===== config.mk =====
export PLATFORM = ihp-sg13g2
export DESIGN_NAME = operand_entry_fsm_flat
export DESIGN_NICKNAME = d
export VERILOG_FILES = /design/src/rtl/operand_entry_fsm_pkg.sv /design/src/rtl/operand_entry_fsm_if.sv /design/src/rtl/operand_entry_fsm_key_debounce.sv /design/src/rtl/operand_entry_fsm.sv /design/src/flat_wrapper.sv
export SDC_FILE = /design/constraint.sdc
export NUM_CORES = 1
export LEC_CHECK = 0
export BUFFER_PORTS_ARGS = -buffer_cell sg13g2_buf_2
export CORE_ASPECT_RATIO = 0.5
export CORE_MARGIN = 30
export CORE_UTILIZATION = 40
export CTS_CLUSTER_DIAMETER = 40
export DETAILED_ROUTE_END_ITERATION = 10
export SYNTH_ARGS = -nofsm -noshare
export SYNTH_HDL_FRONTEND = slang
export SYNTH_SLANG_ARGS = --single-unit

===== constraint.sdc =====
create_clock -name CLK -period 1.2 [get_ports CLK]
set_clock_uncertainty 0.2 [all_clocks]
set_input_delay 0.18 -clock CLK [delete_from_list [all_inputs] [get_ports CLK]]
set_output_delay 0.18 -clock CLK [all_outputs]
set_load 0.05 [all_outputs]

===== src/rtl/operand_entry_fsm_pkg.sv =====
// Shared constants for the operand entry stage: state encodings and defaults.
package operand_entry_fsm_pkg;

    localparam logic [1:0] S_X    = 2'd0;
    localparam logic [1:0] S_Y    = 2'd1;
    localparam logic [1:0] S_SHOW = 2'd2;

    localparam int DEBOUNCE_CYCLES_DEF = 500000;
    localparam int W_DEF               = 4;

    // Encoding 3 is unused; it is treated as a request to clear.
    function automatic logic is_legal_state(input logic [1:0] s);
        return (s != 2'd3);
    endfunction

endpackage


===== src/rtl/operand_entry_fsm_if.sv =====
// Switch/button inputs and operand/status outputs of the operand entry stage.
interface operand_entry_fsm_if #(
    parameter int W = 4
);
    logic [W-1:0] SW;
    logic         SW_CIN;
    logic         KEY_ENTER_N;
    logic         KEY_CLEAR_N;
    logic [W-1:0] X;
    logic [W-1:0] Y;
    logic         C_IN;
    logic         VALID;
    logic [1:0]   STATE;

    modport master (
        output SW, SW_CIN, KEY_ENTER_N, KEY_CLEAR_N,
        input  X, Y, C_IN, VALID, STATE
    );

    modport slave (
        input  SW, SW_CIN, KEY_ENTER_N, KEY_CLEAR_N,
        output X, Y, C_IN, VALID, STATE
    );
endinterface


===== src/rtl/operand_entry_fsm_key_debounce.sv =====
// Pushbutton conditioning: two-flop synchroniser, stable-count debouncer and
// a one-cycle press pulse on the debounced 1->0 transition.
module key_debounce
    import operand_entry_fsm_pkg::*;
#(
    parameter int DEBOUNCE_CYCLES = DEBOUNCE_CYCLES_DEF
) (
    input  logic CLK,
    input  logic RST_N,
    input  logic KEY_N,
    output logic LEVEL,
    output logic PRESS
);
    localparam int CNT_W = $clog2(DEBOUNCE_CYCLES);
    localparam logic [CNT_W-1:0] CNT_LAST = CNT_W'(DEBOUNCE_CYCLES - 1);

    logic             sync1_q, sync2_q;
    logic             level_q, level_d;
    logic             level_dly_q;
    logic [CNT_W-1:0] cnt_q, cnt_d;
    logic             press_q, press_d;

    // Count cycles of disagreement; any agreeing cycle restarts the count.
    always_comb begin
        level_d = level_q;
        cnt_d   = '0;
        if (sync2_q != level_q) begin
            if (cnt_q == CNT_LAST) begin
                level_d = sync2_q;
                cnt_d   = '0;
            end else begin
                cnt_d = cnt_q + 1'b1;
            end
        end
    end

    // Press is a registered edge detect on the debounced level, so holding
    // the key yields a single pulse and release yields none.
    always_comb begin
        press_d = level_dly_q & ~level_q;
    end

    // Released (1) is the reset level so a held key re-debounces after reset.
    always_ff @(posedge CLK or negedge RST_N) begin
        if (!RST_N) begin
            sync1_q     <= 1'b1;
            sync2_q     <= 1'b1;
            level_q     <= 1'b1;
            level_dly_q <= 1'b1;
            cnt_q       <= '0;
            press_q     <= 1'b0;
        end else begin
            sync1_q     <= KEY_N;
            sync2_q     <= sync1_q;
            level_q     <= level_d;
            level_dly_q <= level_q;
            cnt_q       <= cnt_d;
            press_q     <= press_d;
        end
    end

    assign LEVEL = level_q;
    assign PRESS = press_q;

endmodule


===== src/rtl/operand_entry_fsm.sv =====
// Operand entry sequencer: captures X, then Y with carry-in, from the slide
// switches on debounced ENTER presses; CLEAR zeroes everything.
//
//   state  | meaning
//   S_X    | waiting for X on the next ENTER
//   S_Y    | X held, waiting for Y and C_IN on the next ENTER
//   S_SHOW | operand set complete (VALID=1); next ENTER drops VALID
//   3      | unused; recovers to S_X with the clear actions
module operand_entry_fsm
    import operand_entry_fsm_pkg::*;
#(
    parameter int DEBOUNCE_CYCLES = DEBOUNCE_CYCLES_DEF,
    parameter int W               = W_DEF
) (
    input logic               CLK,
    input logic               RST_N,
    operand_entry_fsm_if.slave bus
);
    logic         enter_press, clear_press;
    logic [1:0]   level_unused;

    logic [1:0]   state_q, state_d;
    logic [W-1:0] x_q, x_d;
    logic [W-1:0] y_q, y_d;
    logic         cin_q, cin_d;
    logic         valid_q, valid_d;
    logic         do_clear;

    key_debounce #(.DEBOUNCE_CYCLES(DEBOUNCE_CYCLES)) u_enter (
        .CLK   (CLK),
        .RST_N (RST_N),
        .KEY_N (bus.KEY_ENTER_N),
        .LEVEL (level_unused[0]),
        .PRESS (enter_press)
    );

    key_debounce #(.DEBOUNCE_CYCLES(DEBOUNCE_CYCLES)) u_clear (
        .CLK   (CLK),
        .RST_N (RST_N),
        .KEY_N (bus.KEY_CLEAR_N),
        .LEVEL (level_unused[1]),
        .PRESS (clear_press)
    );

    // CLEAR beats a coincident ENTER, which is dropped rather than queued.
    assign do_clear = clear_press | ~is_legal_state(state_q);

    // State and operand registers.
    always_ff @(posedge CLK or negedge RST_N) begin
        if (!RST_N) begin
            state_q <= S_X;
            x_q     <= '0;
            y_q     <= '0;
            cin_q   <= 1'b0;
            valid_q <= 1'b0;
        end else begin
            state_q <= state_d;
            x_q     <= x_d;
            y_q     <= y_d;
            cin_q   <= cin_d;
            valid_q <= valid_d;
        end
    end

    // Next-state: advance on ENTER, return to S_X on CLEAR or bad encoding.
    always_comb begin
        state_d = state_q;
        if (do_clear) begin
            state_d = S_X;
        end else if (enter_press) begin
            case (state_q)
                S_X:     state_d = S_Y;
                S_Y:     state_d = S_SHOW;
                S_SHOW:  state_d = S_X;
                default: state_d = S_X;
            endcase
        end
    end

    // Operand capture; registers hold unless ENTER or CLEAR acts on them.
    always_comb begin
        x_d     = x_q;
        y_d     = y_q;
        cin_d   = cin_q;
        valid_d = valid_q;
        if (do_clear) begin
            x_d     = '0;
            y_d     = '0;
            cin_d   = 1'b0;
            valid_d = 1'b0;
        end else if (enter_press) begin
            case (state_q)
                S_X: x_d = bus.SW;
                S_Y: begin
                    y_d     = bus.SW;
                    cin_d   = bus.SW_CIN;
                    valid_d = 1'b1;
                end
                S_SHOW:  valid_d = 1'b0;
                default: valid_d = 1'b0;
            endcase
        end
    end

    assign bus.X     = x_q;
    assign bus.Y     = y_q;
    assign bus.C_IN  = cin_q;
    assign bus.VALID = valid_q;
    assign bus.STATE = state_q;

endmodule


===== src/flat_wrapper.sv =====
// flat-port wrapper written by rule: the top's interface ports become plain ports
module operand_entry_fsm_flat import operand_entry_fsm_pkg::*;
#(
    parameter int DEBOUNCE_CYCLES = DEBOUNCE_CYCLES_DEF,
    parameter int W               = W_DEF
)
  (CLK, RST_N, bus_SW, bus_SW_CIN, bus_KEY_ENTER_N, bus_KEY_CLEAR_N, bus_X, bus_Y, bus_C_IN, bus_VALID, bus_STATE);
  operand_entry_fsm_if #(.W(W)) bus_i ();
  input logic CLK;
  input logic RST_N;
  input wire logic [$bits(bus_i.SW)-1:0] bus_SW;
  input wire logic [$bits(bus_i.SW_CIN)-1:0] bus_SW_CIN;
  input wire logic [$bits(bus_i.KEY_ENTER_N)-1:0] bus_KEY_ENTER_N;
  input wire logic [$bits(bus_i.KEY_CLEAR_N)-1:0] bus_KEY_CLEAR_N;
  output wire logic [$bits(bus_i.X)-1:0] bus_X;
  output wire logic [$bits(bus_i.Y)-1:0] bus_Y;
  output wire logic [$bits(bus_i.C_IN)-1:0] bus_C_IN;
  output wire logic [$bits(bus_i.VALID)-1:0] bus_VALID;
  output wire logic [$bits(bus_i.STATE)-1:0] bus_STATE;
  assign bus_i.SW = bus_SW;
  assign bus_i.SW_CIN = bus_SW_CIN;
  assign bus_i.KEY_ENTER_N = bus_KEY_ENTER_N;
  assign bus_i.KEY_CLEAR_N = bus_KEY_CLEAR_N;
  assign bus_X = bus_i.X;
  assign bus_Y = bus_i.Y;
  assign bus_C_IN = bus_i.C_IN;
  assign bus_VALID = bus_i.VALID;
  assign bus_STATE = bus_i.STATE;
  operand_entry_fsm #(.DEBOUNCE_CYCLES(DEBOUNCE_CYCLES), .W(W)) u_core (.CLK(CLK), .RST_N(RST_N), .bus(bus_i));
endmodule

==> metrics, run 1 <==
status finished with violations; failing checks hold timing, fanout limit, setup timing; grt ovf 0; most instantiated cells after synthesis dfrbpq_1 (60), nor2_1 (42), nand2_1 (21); final worst slack -33.8 ps; CP startpoint kind register; placed wire-length estimate approximately 6000 µm; Synth Flop Type dfrbpq_1; CP required 1160 ps; Iter 0 DRT Violations 158; GPL Wtd Cong 0.471; Std-Cell Rows 21; syn nets 295; Post-Synthesis Cells 286; Synth cell types 27; # DRC 0; Leakage Power 409 nW; GR Util Metal3 0.0571; fmax 811 MHz; worst-margin pin slew 215 ps; TritonCTS Sinks 60; Die Width roughly 220 µm; Starting Density 0.406; area share of the largest cell type after synthesis 0.571; most common cell in the netlist dfrbpq_1; R2R setup slack -30 ps; fin crit share 1.03; number of synthesized register bits 60; worst-path fanout max 5; nets@finish around 400; antenna cells 0; Final setup viols 2; Synth area leaders dfrbpq_1 (57%), nor2_1 (5.9%), xnor2_1 (5.1%), xor2_1 (3.4%), o21ai_1 (3.3%); Setup crit end kind register; DRT Wirelength around 8600 µm; number of top-level pins 21; Inserted Clock Buffers 17; WL per Instance between 20 and 25 µm; n_taps 0; slowest CP cell or4_1; IO Port Bufs 20; Final Instance Area 0.00701 mm²; grt Metal4 use 0; Core Region roughly 0.013 mm²; crit path DAT 1190 ps; area growth from synthesis to layout 36.1%; CTS tree done; Worst VDD drop roughly 5.7 mV; pins over their fanout limit 1; share of cells above drive strength 1 0.191; Yosys top cell by area dfrbpq_1; Cell Area, Placed about 0.0058 mm²; final slew viol count 0; GR peak layer Metal2; initial antenna violation count 0; hold crit path type register to register; Critical Path Max Stage Delay between 200 and 300 ps; largest net degree at the start of global routing 17; latest clock arrival within the worst-skew pair roughly 290 ps; Worst-path clk slew 30 ps; critical path class register to register; drt pass-1 iters 4; vias 2367; GRT Util Overall 0.0373; Core Util, Final 0.552; Post-Syn Area per Cell between 15 and 20 µm²; worst-path cell chain nand4_1 -> or4_1 -> buf_2 -> xor2_1 -> nor2_1; clk root buf buf_8; pwr/cell area 813 mW/mm²; Setup TNS Final -37.6 ps; maxcap violations 0; Post-DRT Antenna Nets 0; first-pass GRT wire length around 14000 µm; unrepaired setup endpoints after global routing yes; H-tree levels 4; sequential cell area fraction in the yosys report 0.571; Hold Fails Final Rpt 1; die area around 0.031 mm²; Synthesis Warnings 1; die height around 140 µm; # fillers about 660; Slew headroom 0.914; hold slack final -4.08 ps; Max Buffers Root-to-Sink 2; vias in the first global route 2343; Syn Std Cell Area 0.00515 mm²; Setup WS pre-CTS -47.8 ps; grt Metal2 use 0.0964; crit path time final approximately 1200 ps; via-per-instance ratio between 5 and 6
## flip-flops by register name, summed over array words and instances (netlist names)
name / cells
u_core.bus.Y: 4
u_core.u_enter.sync2_q: 1
u_core.u_clear.sync1_q: 1
u_core.bus.C_IN: 1
u_core.u_enter.cnt_q: 19
u_core.u_clear.PRESS: 1
u_core.u_enter.level_dly_q: 1
u_core.u_clear.cnt_q: 19
u_core.u_enter.PRESS: 1
u_core.u_enter.LEVEL: 1
u_core.u_clear.sync2_q: 1
u_core.bus.X: 4
u_core.u_clear.LEVEL: 1
u_core.u_clear.level_dly_q: 1
u_core.bus.VALID: 1
u_core.bus.STATE: 2
u_core.u_enter.sync1_q: 1
## logic make-up (layout without fill, tap and decap cells)
| logic type | count (synthesis) | count (layout) | synth area share |
|---|---|---|---|
| AND/OR/NAND/NOR | 131 | 131 | 0.229 |
| multiplexers | 2 | 2 | 0.00705 |
| AO/OA/AOI/OAI | 41 | 41 | 0.0760 |
| buffers and inverters | 22 | 150 | 0.0321 |
| flip-flops | 60 | 60 | 0.571 |
| XOR/XNOR | 30 | 30 | 0.0846 |
## placed cells by master, fill, tap and decap left out
cell           instances
a21o_2                 1
a21oi_1               10
a21oi_2                2
a22oi_1                9
and2_1                 5
and4_1                 4
buf_1                 71
buf_16                16
buf_2                 31
buf_4                  3
buf_8                  5
dfrbpq_1              49
dfrbpq_2              11
dlygate4sd3_1          8
inv_1                 16
mux2_1                 2
nand2_1               21
nand2b_1               5
nand3_1                9
nand3b_1               1
nand4_1               12
nor2_1                40
nor2_2                 2
nor2b_1                7
nor3_1                 4
nor3_2                 1
nor4_1                 1
nor4_2                 7
o21ai_1               19
or2_1                  1
or3_1                  8
or4_1                  3
xnor2_1               18
xor2_1                12
## critical path, delay by kind of cell, from the launching register on
kind	cells	cell delay, ps
xor gates and xnor gates	1	100
buffers and inverters	1	110
and+or+nand+nor	3	510
DFF	1	200
## report_power, final
| group | internal (mW) | total, mW | switching (mW) |
|---|---|---|---|
| registers | 2.72 | 2.72 | 0.00769 |
| clock network | 2.08 | 2.86 | 0.772 |
| logic | 0.0570 | 0.117 | 0.0596 |
## what timing repair did
action                                  CTS  global route
endpoints found under the hold margin    17             0
setup buffers                             6             8
pin swaps                                15            10
resized for setup                         4            22
cloned                                    0             0
endpoints found under the setup margin   11            22
hold buffers                              8             0
## area by class of cell
| type | count | area [µm²] | area share |
|---|---|---|---|
| clock buffer | 26 | 815 | 0.116 |
| clock inverter | 4 | 21.8 | 0.00311 |
| inverter | 12 | 65.3 | 0.00932 |
| multi-input combinational | 204 | 2150 | 0.306 |
| sequential | 60 | 2960 | 0.422 |
| timing repair buffer | 108 | 1000 | 0.143 |
## path summary, 6_finish.rpt
path                       cells after the start                                  to                               start
setup / recovery                               5  u_core.u_clear.cnt_q[15]$_DFF_PN0_  u_core.u_clear.cnt_q[11]$_DFF_PN0_
hold reg to reg                                0    u_core.u_enter.sync2_q$_DFF_PN1_    u_core.u_enter.sync1_q$_DFF_PN1_
setup reg to reg                               5  u_core.u_clear.cnt_q[15]$_DFF_PN0_  u_core.u_clear.cnt_q[11]$_DFF_PN0_
max in group asynchronous                      4  u_core.u_enter.cnt_q[15]$_DFF_PN0_                               RST_N
min in group asynchronous                      3      u_core.u_enter.PRESS$_DFF_PN0_                               RST_N
hold / removal                                 0    u_core.u_enter.sync2_q$_DFF_PN1_    u_core.u_enter.sync1_q$_DFF_PN1_
## per-layer routing
metal / routed length [µm] / vias to the layer above
Metal4: 151 / 0
Metal3: 3380 / 43
Metal5: 0 / -
Metal1: - / 1283
Metal2: 5090 / 1041
## metrics by stage
| step | std cells | hold WS (ps) | total power [mW] |
|---|---|---|---|
| floorplan | 286 | -16.4 | 2.77 |
| global placement | 362 | -13.1 | 2.84 |
| detailed placement | 362 | -10.4 | 2.84 |
| CTS | 406 | 0.0396 | 5.73 |
| global route | 414 | 1.33 | 5.82 |
| finish | 414 | -4.08 | 5.70 |
Power figures use the tool's default switching activity.
==> run 2: changes to the inputs <==
CORE_UTILIZATION = 35   (was 40)
==> run 2 against run 1 <==
Compared with the run above:
- the flow finishes with violations (fanout limit, setup timing)
- highest routed layer unchanged
- core utilization is 6.5 points lower
- worst setup slack lost 29 ps
- combinational power about the same
- maximum frequency decreased by 2.3%
==> metrics, run 2 (same netlist as run 1, synthesis figures left out) <==
drt pass-1 iters 4 (unchanged); crit path time final 1260 ps (was 1230 ps); TritonCTS Sinks 60 (unchanged); highest-count cells in the layout ignoring fill and taps buf_1 (72), dfrbpq_1 (44), nor2_1 (41) (was buf_1 (71), dfrbpq_1 (49), nor2_1 (40)); CP startpoint kind register (unchanged); critical path class register to register (unchanged); fmax 792 MHz (was 811 MHz); latest clock arrival within the worst-skew pair 290 ps (about the same); maxcap violations 0 (unchanged); final worst slack -62.5 ps (was -33.8 ps); share of cells above drive strength 1 0.191 (about the same); clk root buf buf_8 (unchanged); largest net degree at the start of global routing 17 (unchanged); Worst-path clk slew 30 ps (about the same); Worst VDD drop 20.8 mV (was 5.66 mV); # DRC 0 (unchanged); worst-margin pin slew 234 ps (was 215 ps); Leakage Power 505 nW (was 409 nW); commonest non-fill, non-tap cell in the layout buf_1 (unchanged); Std-Cell Rows 22 (was 21); CP startpoint u_core.u_enter.cnt_q[1]$_DFF_PN0_ (was u_core.u_clear.cnt_q[11]$_DFF_PN0_); die height 146 µm (was 140 µm); Core Region 0.0142 mm² (was 0.0127 mm²); # fillers 797 (was 657); Cell Count Post-Placement 358 (was 362); grt ovf 0 (unchanged); DRT Wirelength 9230 µm (was 8620 µm); Max Buffers Root-to-Sink 2 (unchanged); Inserted Clock Buffers 17 (unchanged); via-per-instance ratio 5.97 (was 5.72); die area 0.0338 mm² (was 0.0309 mm²); failing checks fanout limit, setup timing (was hold timing, fanout limit, setup timing); hold crit path type register to register (unchanged); R2R setup slack -60 ps (was -30 ps); initial antenna violation count 0 (unchanged); number of top-level pins 21 (unchanged); Iter 0 DRT Violations 133 (was 158); status finished with violations (unchanged); Hold Startpoint u_core.u_clear.level_dly_q$_DFF_PN1_ (was u_core.u_enter.sync1_q$_DFF_PN1_); pins over their fanout limit 1 (unchanged); fin crit share 1.05 (was 1.03); vias in the first global route 2441 (was 2343); worst-path fanout max 7 (was 5); fin cells 409 (was 414); Starting Density 0.362 (was 0.406); final slew viol count 0 (unchanged); nets@finish 407 (was 412); area growth from synthesis to layout 34.4% (was 36.1%); WL per Instance 22.6 µm (was 20.8 µm); IO Port Bufs 20 (unchanged); Die Width 232 µm (was 220 µm); largest registers u_core.u_clear.cnt_q (19), u_core.u_enter.cnt_q (19) (unchanged); Slew headroom 0.907 (was 0.914); Final Instance Area 0.00692 mm² (was 0.00701 mm²); GRT Util Overall 0.0364 (was 0.0373); total power 5.68 mW (was 5.70 mW); CP required 1170 ps (was 1160 ps); antenna cells 0 (unchanged); pwr/cell area 820 mW/mm² (was 813 mW/mm²); crit path DAT 1230 ps (was 1190 ps); Final setup viols 11 (was 2); GPL Wtd Cong 0.495 (was 0.471); H-tree levels 4 (unchanged); reg2reg start u_core.u_enter.cnt_q[1]$_DFF_PN0_ (was u_core.u_clear.cnt_q[11]$_DFF_PN0_); Hold Fails Final Rpt 0 (was 1); n_taps 0 (unchanged); vias 2443 (was 2367); CTS tree done (unchanged); first-pass GRT wire length 14500 µm (was 13600 µm); Cell Area, Placed 0.00573 mm² (was 0.00581 mm²); placed wire-length estimate 6650 µm (was 5970 µm); Post-DRT Antenna Nets 0 (unchanged); Setup crit end kind register (unchanged); unrepaired setup endpoints after global routing yes (unchanged)
[run 2: changes by cell type in the layout (fill, tap and decap cells not counted), moves of 2 or more]
cell,before,now
dfrbpq_1,49,44
buf_8,5,3
dfrbpq_2,11,16
buf_2,31,29
[run 2: final cells by class]
| class | instances | area (µm²) | area share |
|---|---|---|---|
| Multi-Input combinational cell | 204 | 2140 | 0.309 |
| Clock inverter | 4 | 21.8 | 0.00315 |
| Sequential cell | 60 | 2970 | 0.429 |
| Inverter | 12 | 65.3 | 0.00944 |
| Timing Repair Buffer | 103 | 911 | 0.132 |
| Clock buffer | 26 | 815 | 0.118 |
[run 2: timing repair]
| item | in CTS | in global routing |
|---|---|---|
| hold endpoints to repair | 9 | 0 |
| pin swaps | 10 | 18 |
| setup endpoints to repair | 20 | 23 |
| resized for setup | 11 | 18 |
| hold buffers | 7 | 0 |
| setup buffers | 5 | 10 |
| cloned | 0 | 0 |
[run 2: per-layer routing]
layer | track usage | vias to the layer above | routed length, µm
Metal2 | 0.0985 | 1124 | 5360
Metal1 | - | 1270 | -
Metal3 | 0.0525 | 49 | 3660
Metal4 | 0 | 0 | 210
Metal5 | 0 | - | 0
[run 2: path summary, 6_finish.rpt]
| check | endpoint | cells past startpoint |
|---|---|---|
| max | u_core.u_enter.cnt_q[18]$_DFF_PN0_ | 6 |
| min reg2reg | u_core.u_clear.PRESS$_DFF_PN0_ | 1 |
| min | u_core.u_clear.PRESS$_DFF_PN0_ | 1 |
| max reg2reg | u_core.u_enter.cnt_q[18]$_DFF_PN0_ | 6 |
| max in group asynchronous | u_core.u_clear.cnt_q[15]$_DFF_PN0_ | 3 |
| min in group asynchronous | u_core.u_clear.cnt_q[1]$_DFF_PN0_ | 2 |
[run 2: power breakdown]
group          internal, mW  switching, mW
clock                  2.08          0.751
combinational        0.0505         0.0637
sequential             2.72        0.00880
total                  4.85          0.824
[run 2: per-stage QoR]
step | setup TNS [ps] | hold slack (ps) | util | worst slack, ps
2_1_floorplan | -36.8 | -16.4 | - | -12.3
6_report | -477 | 25.0 | 0.487 | -62.5
3_5_place_dp | -577 | -12.6 | 0.403 | -61.8
3_3_place_gp | -258 | -14.7 | 0.403 | -33.9
4_1_cts | -11.3 | 13.8 | 0.476 | -5.42
5_1_grt | -1830 | 25.8 | 0.487 | -134
[run 2: worst max-delay path: stages, from the launching register on]
cell	delay [ps]
dfrbpq_2	190
buf_1	70
and4_1	170
nand4_1	170
o21ai_1	150
buf_4	150
a21oi_1	40
==> run 3: changes to the inputs <==
SYNTH_HIERARCHICAL = 1   (was unset)
clock period = 1.15 ns   (was 1.2 ns; I/O delays follow)
==> run 3 against run 2 <==
Compared with the run above:
- the flow still finishes with violations (fanout limit, setup timing)
- area after synthesis decreased by 1.2%
- die area decreased by 0.82%
- cell count increased by 7.3%
- non-clock buffer count increased by 38
- combinational power increased by 32%
- routed wire length increased by 12%
- worst setup slack got worse by 120 ps
- sequential power increased by 4%
- critical path type unchanged
- largest cell class unchanged
- highest routed layer unchanged
==> metrics, run 3 <==
status finished with violations (unchanged); failing checks fanout limit, setup timing (unchanged); DRT Wirelength 10300 µm (was 9230 µm); grt ovf 0 (unchanged); vias 2576 (was 2443); reg-to-reg critical path endpoint u_core/u_clear/cnt_q[17]$_DFF_PN0_ (was u_core.u_enter.cnt_q[18]$_DFF_PN0_); CP startpoint u_core/u_clear/cnt_q[0]$_DFF_PN0_ (was u_core.u_enter.cnt_q[1]$_DFF_PN0_); Synthesis Warnings 6 (was 1); Cell Area, Placed 0.00585 mm² (was 0.00573 mm²); largest net degree at the start of global routing 17 (unchanged); Core Region 0.0141 mm² (was 0.0142 mm²); pins over their fanout limit 1 (unchanged); IO Port Bufs 20 (unchanged); Setup TNS Final -1910 ps (was -477 ps); sequential cell area fraction in the yosys report 0.578 (was 0.571); Post-Synthesis Cells 275 (was 286); crit path time final 1330 ps (was 1260 ps); Post-DRT Antenna Nets 0 (unchanged); crit path DAT 1300 ps (was 1230 ps); area growth from synthesis to layout 48.9% (was 34.4%); CP startpoint kind register (unchanged); Synth Flop Type dfrbpq_1 (unchanged); drt pass-1 iters 4 (unchanged); Hold Fails Final Rpt 0 (unchanged); Core Util, Final 0.536 (was 0.487); unrepaired setup endpoints after global routing yes (unchanged); Setup WS pre-CTS -163 ps (was -61.8 ps); Iter 0 DRT Violations 192 (was 133); nets@finish 435 (was 407); Synth area leaders dfrbpq_1 (58%), xnor2_1 (7.7%), nor2_1 (7.1%), nor4_1 (3.0%), nand4_1 (2.6%) (was dfrbpq_1 (57%), nor2_1 (5.9%), xnor2_1 (5.1%), xor2_1 (3.4%), o21ai_1 (3.3%)); WL Metal2 6080 µm (was 5360 µm); worst-margin pin slew 256 ps (was 234 ps); pwr/cell area 791 mW/mm² (was 820 mW/mm²); share of cells above drive strength 1 0.287 (was 0.191); die area 0.0335 mm² (was 0.0338 mm²); commonest non-fill, non-tap cell in the layout buf_1 (unchanged); Post-Syn Area per Cell 18.5 µm² (was 18.0 µm²); initial antenna violation count 0 (unchanged); H-tree levels 4 (unchanged); n_taps 0 (unchanged); Yosys top cell by area dfrbpq_1 (unchanged); latest clock arrival within the worst-skew pair 300 ps (was 290 ps); largest registers u_core/u_clear/cnt_q (19), u_core/u_enter/cnt_q (19) (was u_core.u_clear.cnt_q (19), u_core.u_enter.cnt_q (19)); most instantiated cells after synthesis dfrbpq_1 (60), nor2_1 (50), xnor2_1 (27) (was dfrbpq_1 (60), nor2_1 (42), nand2_1 (21)); critical path class register to register (unchanged); Worst-path clk slew 30 ps (about the same); most common cell in the netlist dfrbpq_1 (unchanged); CTS tree done (unchanged); worst-path cell chain nand4_1 -> buf_1 -> buf_2 -> or4_1 -> o21ai_1 -> a21oi_2 (was buf_1 -> and4_1 -> nand4_1 -> o21ai_1 -> buf_4 -> a21oi_1); Critical Path Max Stage Delay 200 ps (was 190 ps); Max Buffers Root-to-Sink 2 (unchanged); syn nets 284 (was 295); die height 145 µm (was 146 µm); first-pass GRT wire length 15900 µm (was 14500 µm); final worst slack -181 ps (was -62.5 ps); GRT Util Overall 0.0402 (was 0.0364); CP required 1110 ps (was 1170 ps); clk root buf buf_8 (unchanged); WL Metal4 230 µm (was 210 µm); number of synthesized register bits 60 (unchanged); WL per Instance 23.6 µm (was 22.6 µm); Final setup viols 27 (was 11); final slew viol count 0 (unchanged); hold crit path type register to register (unchanged); reg2reg start u_core/u_clear/cnt_q[0]$_DFF_PN0_ (was u_core.u_enter.cnt_q[1]$_DFF_PN0_); fin crit share 1.16 (was 1.05); Hold Path Cell Cnt 1 (unchanged); number of top-level pins 21 (unchanged); Worst R2R Path Depth 6 (unchanged); # DRC 0 (unchanged); maxcap violations 0 (unchanged); area share of the largest cell type after synthesis 0.578 (was 0.571); TritonCTS Sinks 60 (unchanged); Worst VDD drop 7.23 mV (was 20.8 mV); Slew headroom 0.898 (was 0.907); Inserted Clock Buffers 17 (unchanged); worst-path fanout max 3 (was 7); fmax 751 MHz (was 792 MHz); via-per-instance ratio 5.87 (was 5.97); Leakage Power 475 nW (was 505 nW); vias in the first global route 2542 (was 2441); GPL Wtd Cong 0.492 (was 0.495); Starting Density 0.360 (was 0.362); placed wire-length estimate 6590 µm (was 6650 µm); highest-count cells in the layout ignoring fill and taps buf_1 (83), dfrbpq_1 (44), nor2_1 (38) (was buf_1 (72), dfrbpq_1 (44), nor2_1 (41)); Std-Cell Rows 22 (unchanged); Worst setup endpoint u_core/u_clear/cnt_q[17]$_DFF_PN0_ (was u_core.u_enter.cnt_q[18]$_DFF_PN0_); Die Width 230 µm (was 232 µm); slowest CP cell or4_1 (was dfrbpq_2); Final Instance Area 0.00757 mm² (was 0.00692 mm²); Synth cell types 27 (unchanged); Setup crit end kind register (unchanged); R2R setup slack -180 ps (was -60 ps); Metal3 WL 4030 µm (was 3660 µm); antenna cells 0 (unchanged); Syn Std Cell Area 0.00509 mm² (was 0.00515 mm²)
==> run 3: changes by cell type after synthesis, moves of 6 or more <==
cell,delta
nand2_1,-10
nor2_1,+8
nor4_1,+6
o21ai_1,-11
or3_1,-6
xnor2_1,+9
==> run 3: worst max-delay path: cells and delay by family (launching register included) <==
family	cells	cell delay (ps)
and+or+nand+nor	2	360
buffers and inverters	2	210
AOI/OAI and AO/OA	2	240
DFF	1	190
==> run 3: per-layer routing <==
| layer | GRT usage | part of all wire | vias to the layer above |
|---|---|---|---|
| Metal1 | - | - | 1321 |
| Metal5 | 0 | 0 | - |
| Metal3 | 0.0602 | 0.39 | 58 |
| Metal4 | 0.000905 | 0.022 | 0 |
| Metal2 | 0.105 | 0.59 | 1197 |
==> run 3: how the worst min path moves through the flow <==
stage,endpoint,start
5_1_grt,u_core/u_enter/PRESS$_DFF_PN0_,u_core/u_enter/level_dly_q$_DFF_PN1_
3_3_place_gp,u_core/u_clear/sync2_q$_DFF_PN1_,u_core/u_clear/sync1_q$_DFF_PN1_
2_1_floorplan,u_core/u_clear/sync2_q$_DFF_PN1_,u_core/u_clear/sync1_q$_DFF_PN1_
3_5_place_dp,u_core/u_clear/sync2_q$_DFF_PN1_,u_core/u_clear/sync1_q$_DFF_PN1_
6_report,u_core/u_enter/PRESS$_DFF_PN0_,u_core/u_enter/level_dly_q$_DFF_PN1_
4_1_cts,u_core/u_enter/PRESS$_DFF_PN0_,u_core/u_enter/level_dly_q$_DFF_PN1_
==> run 3: final cells by class <==
cell class / count / area, µm²
clock inverters: 4 / 21.8
multi-input cells: 194 / 2220
fillers: 729 / 6560
clock buffers: 28 / 829
inverters: 12 / 65.3
flip-flops and latches: 60 / 2970
repair buffers: 141 / 1470
==> run 3: what timing repair did <==
action,4_1_cts,5_1_grt
setup buffers,22,19
pin swaps,28,32
endpoints found under the setup margin,25,31
cloned,0,0
hold buffers,10,0
hold endpoints to repair,18,0
resized for setup,43,25
==> run 3: power breakdown <==
part           internal, mW  switching (mW)  total (mW)
combinational        0.0786          0.0718       0.150
sequential             2.83         0.00861        2.84
clock                  2.19           0.807        3.00
==> run 3: kinds of logic after synthesis <==
| kind of cell | after synthesis | synth area share |
|---|---|---|
| compound gates | 27 | 0.0517 |
| xor+xnor | 35 | 0.0999 |
| buf+inv | 21 | 0.0310 |
| flops | 60 | 0.578 |
| mux | 2 | 0.00714 |
| simple gates | 130 | 0.232 |
==> run 3: per-stage QoR <==
step,power [mW],hold slack [ps],std cells
2_1_floorplan,2.89,-16.4,275
3_3_place_gp,2.96,-14.0,358
3_5_place_dp,2.97,-14.5,358
4_1_cts,6.02,27.1,422
5_1_grt,6.13,35.8,439
6_report,5.99,28.7,439
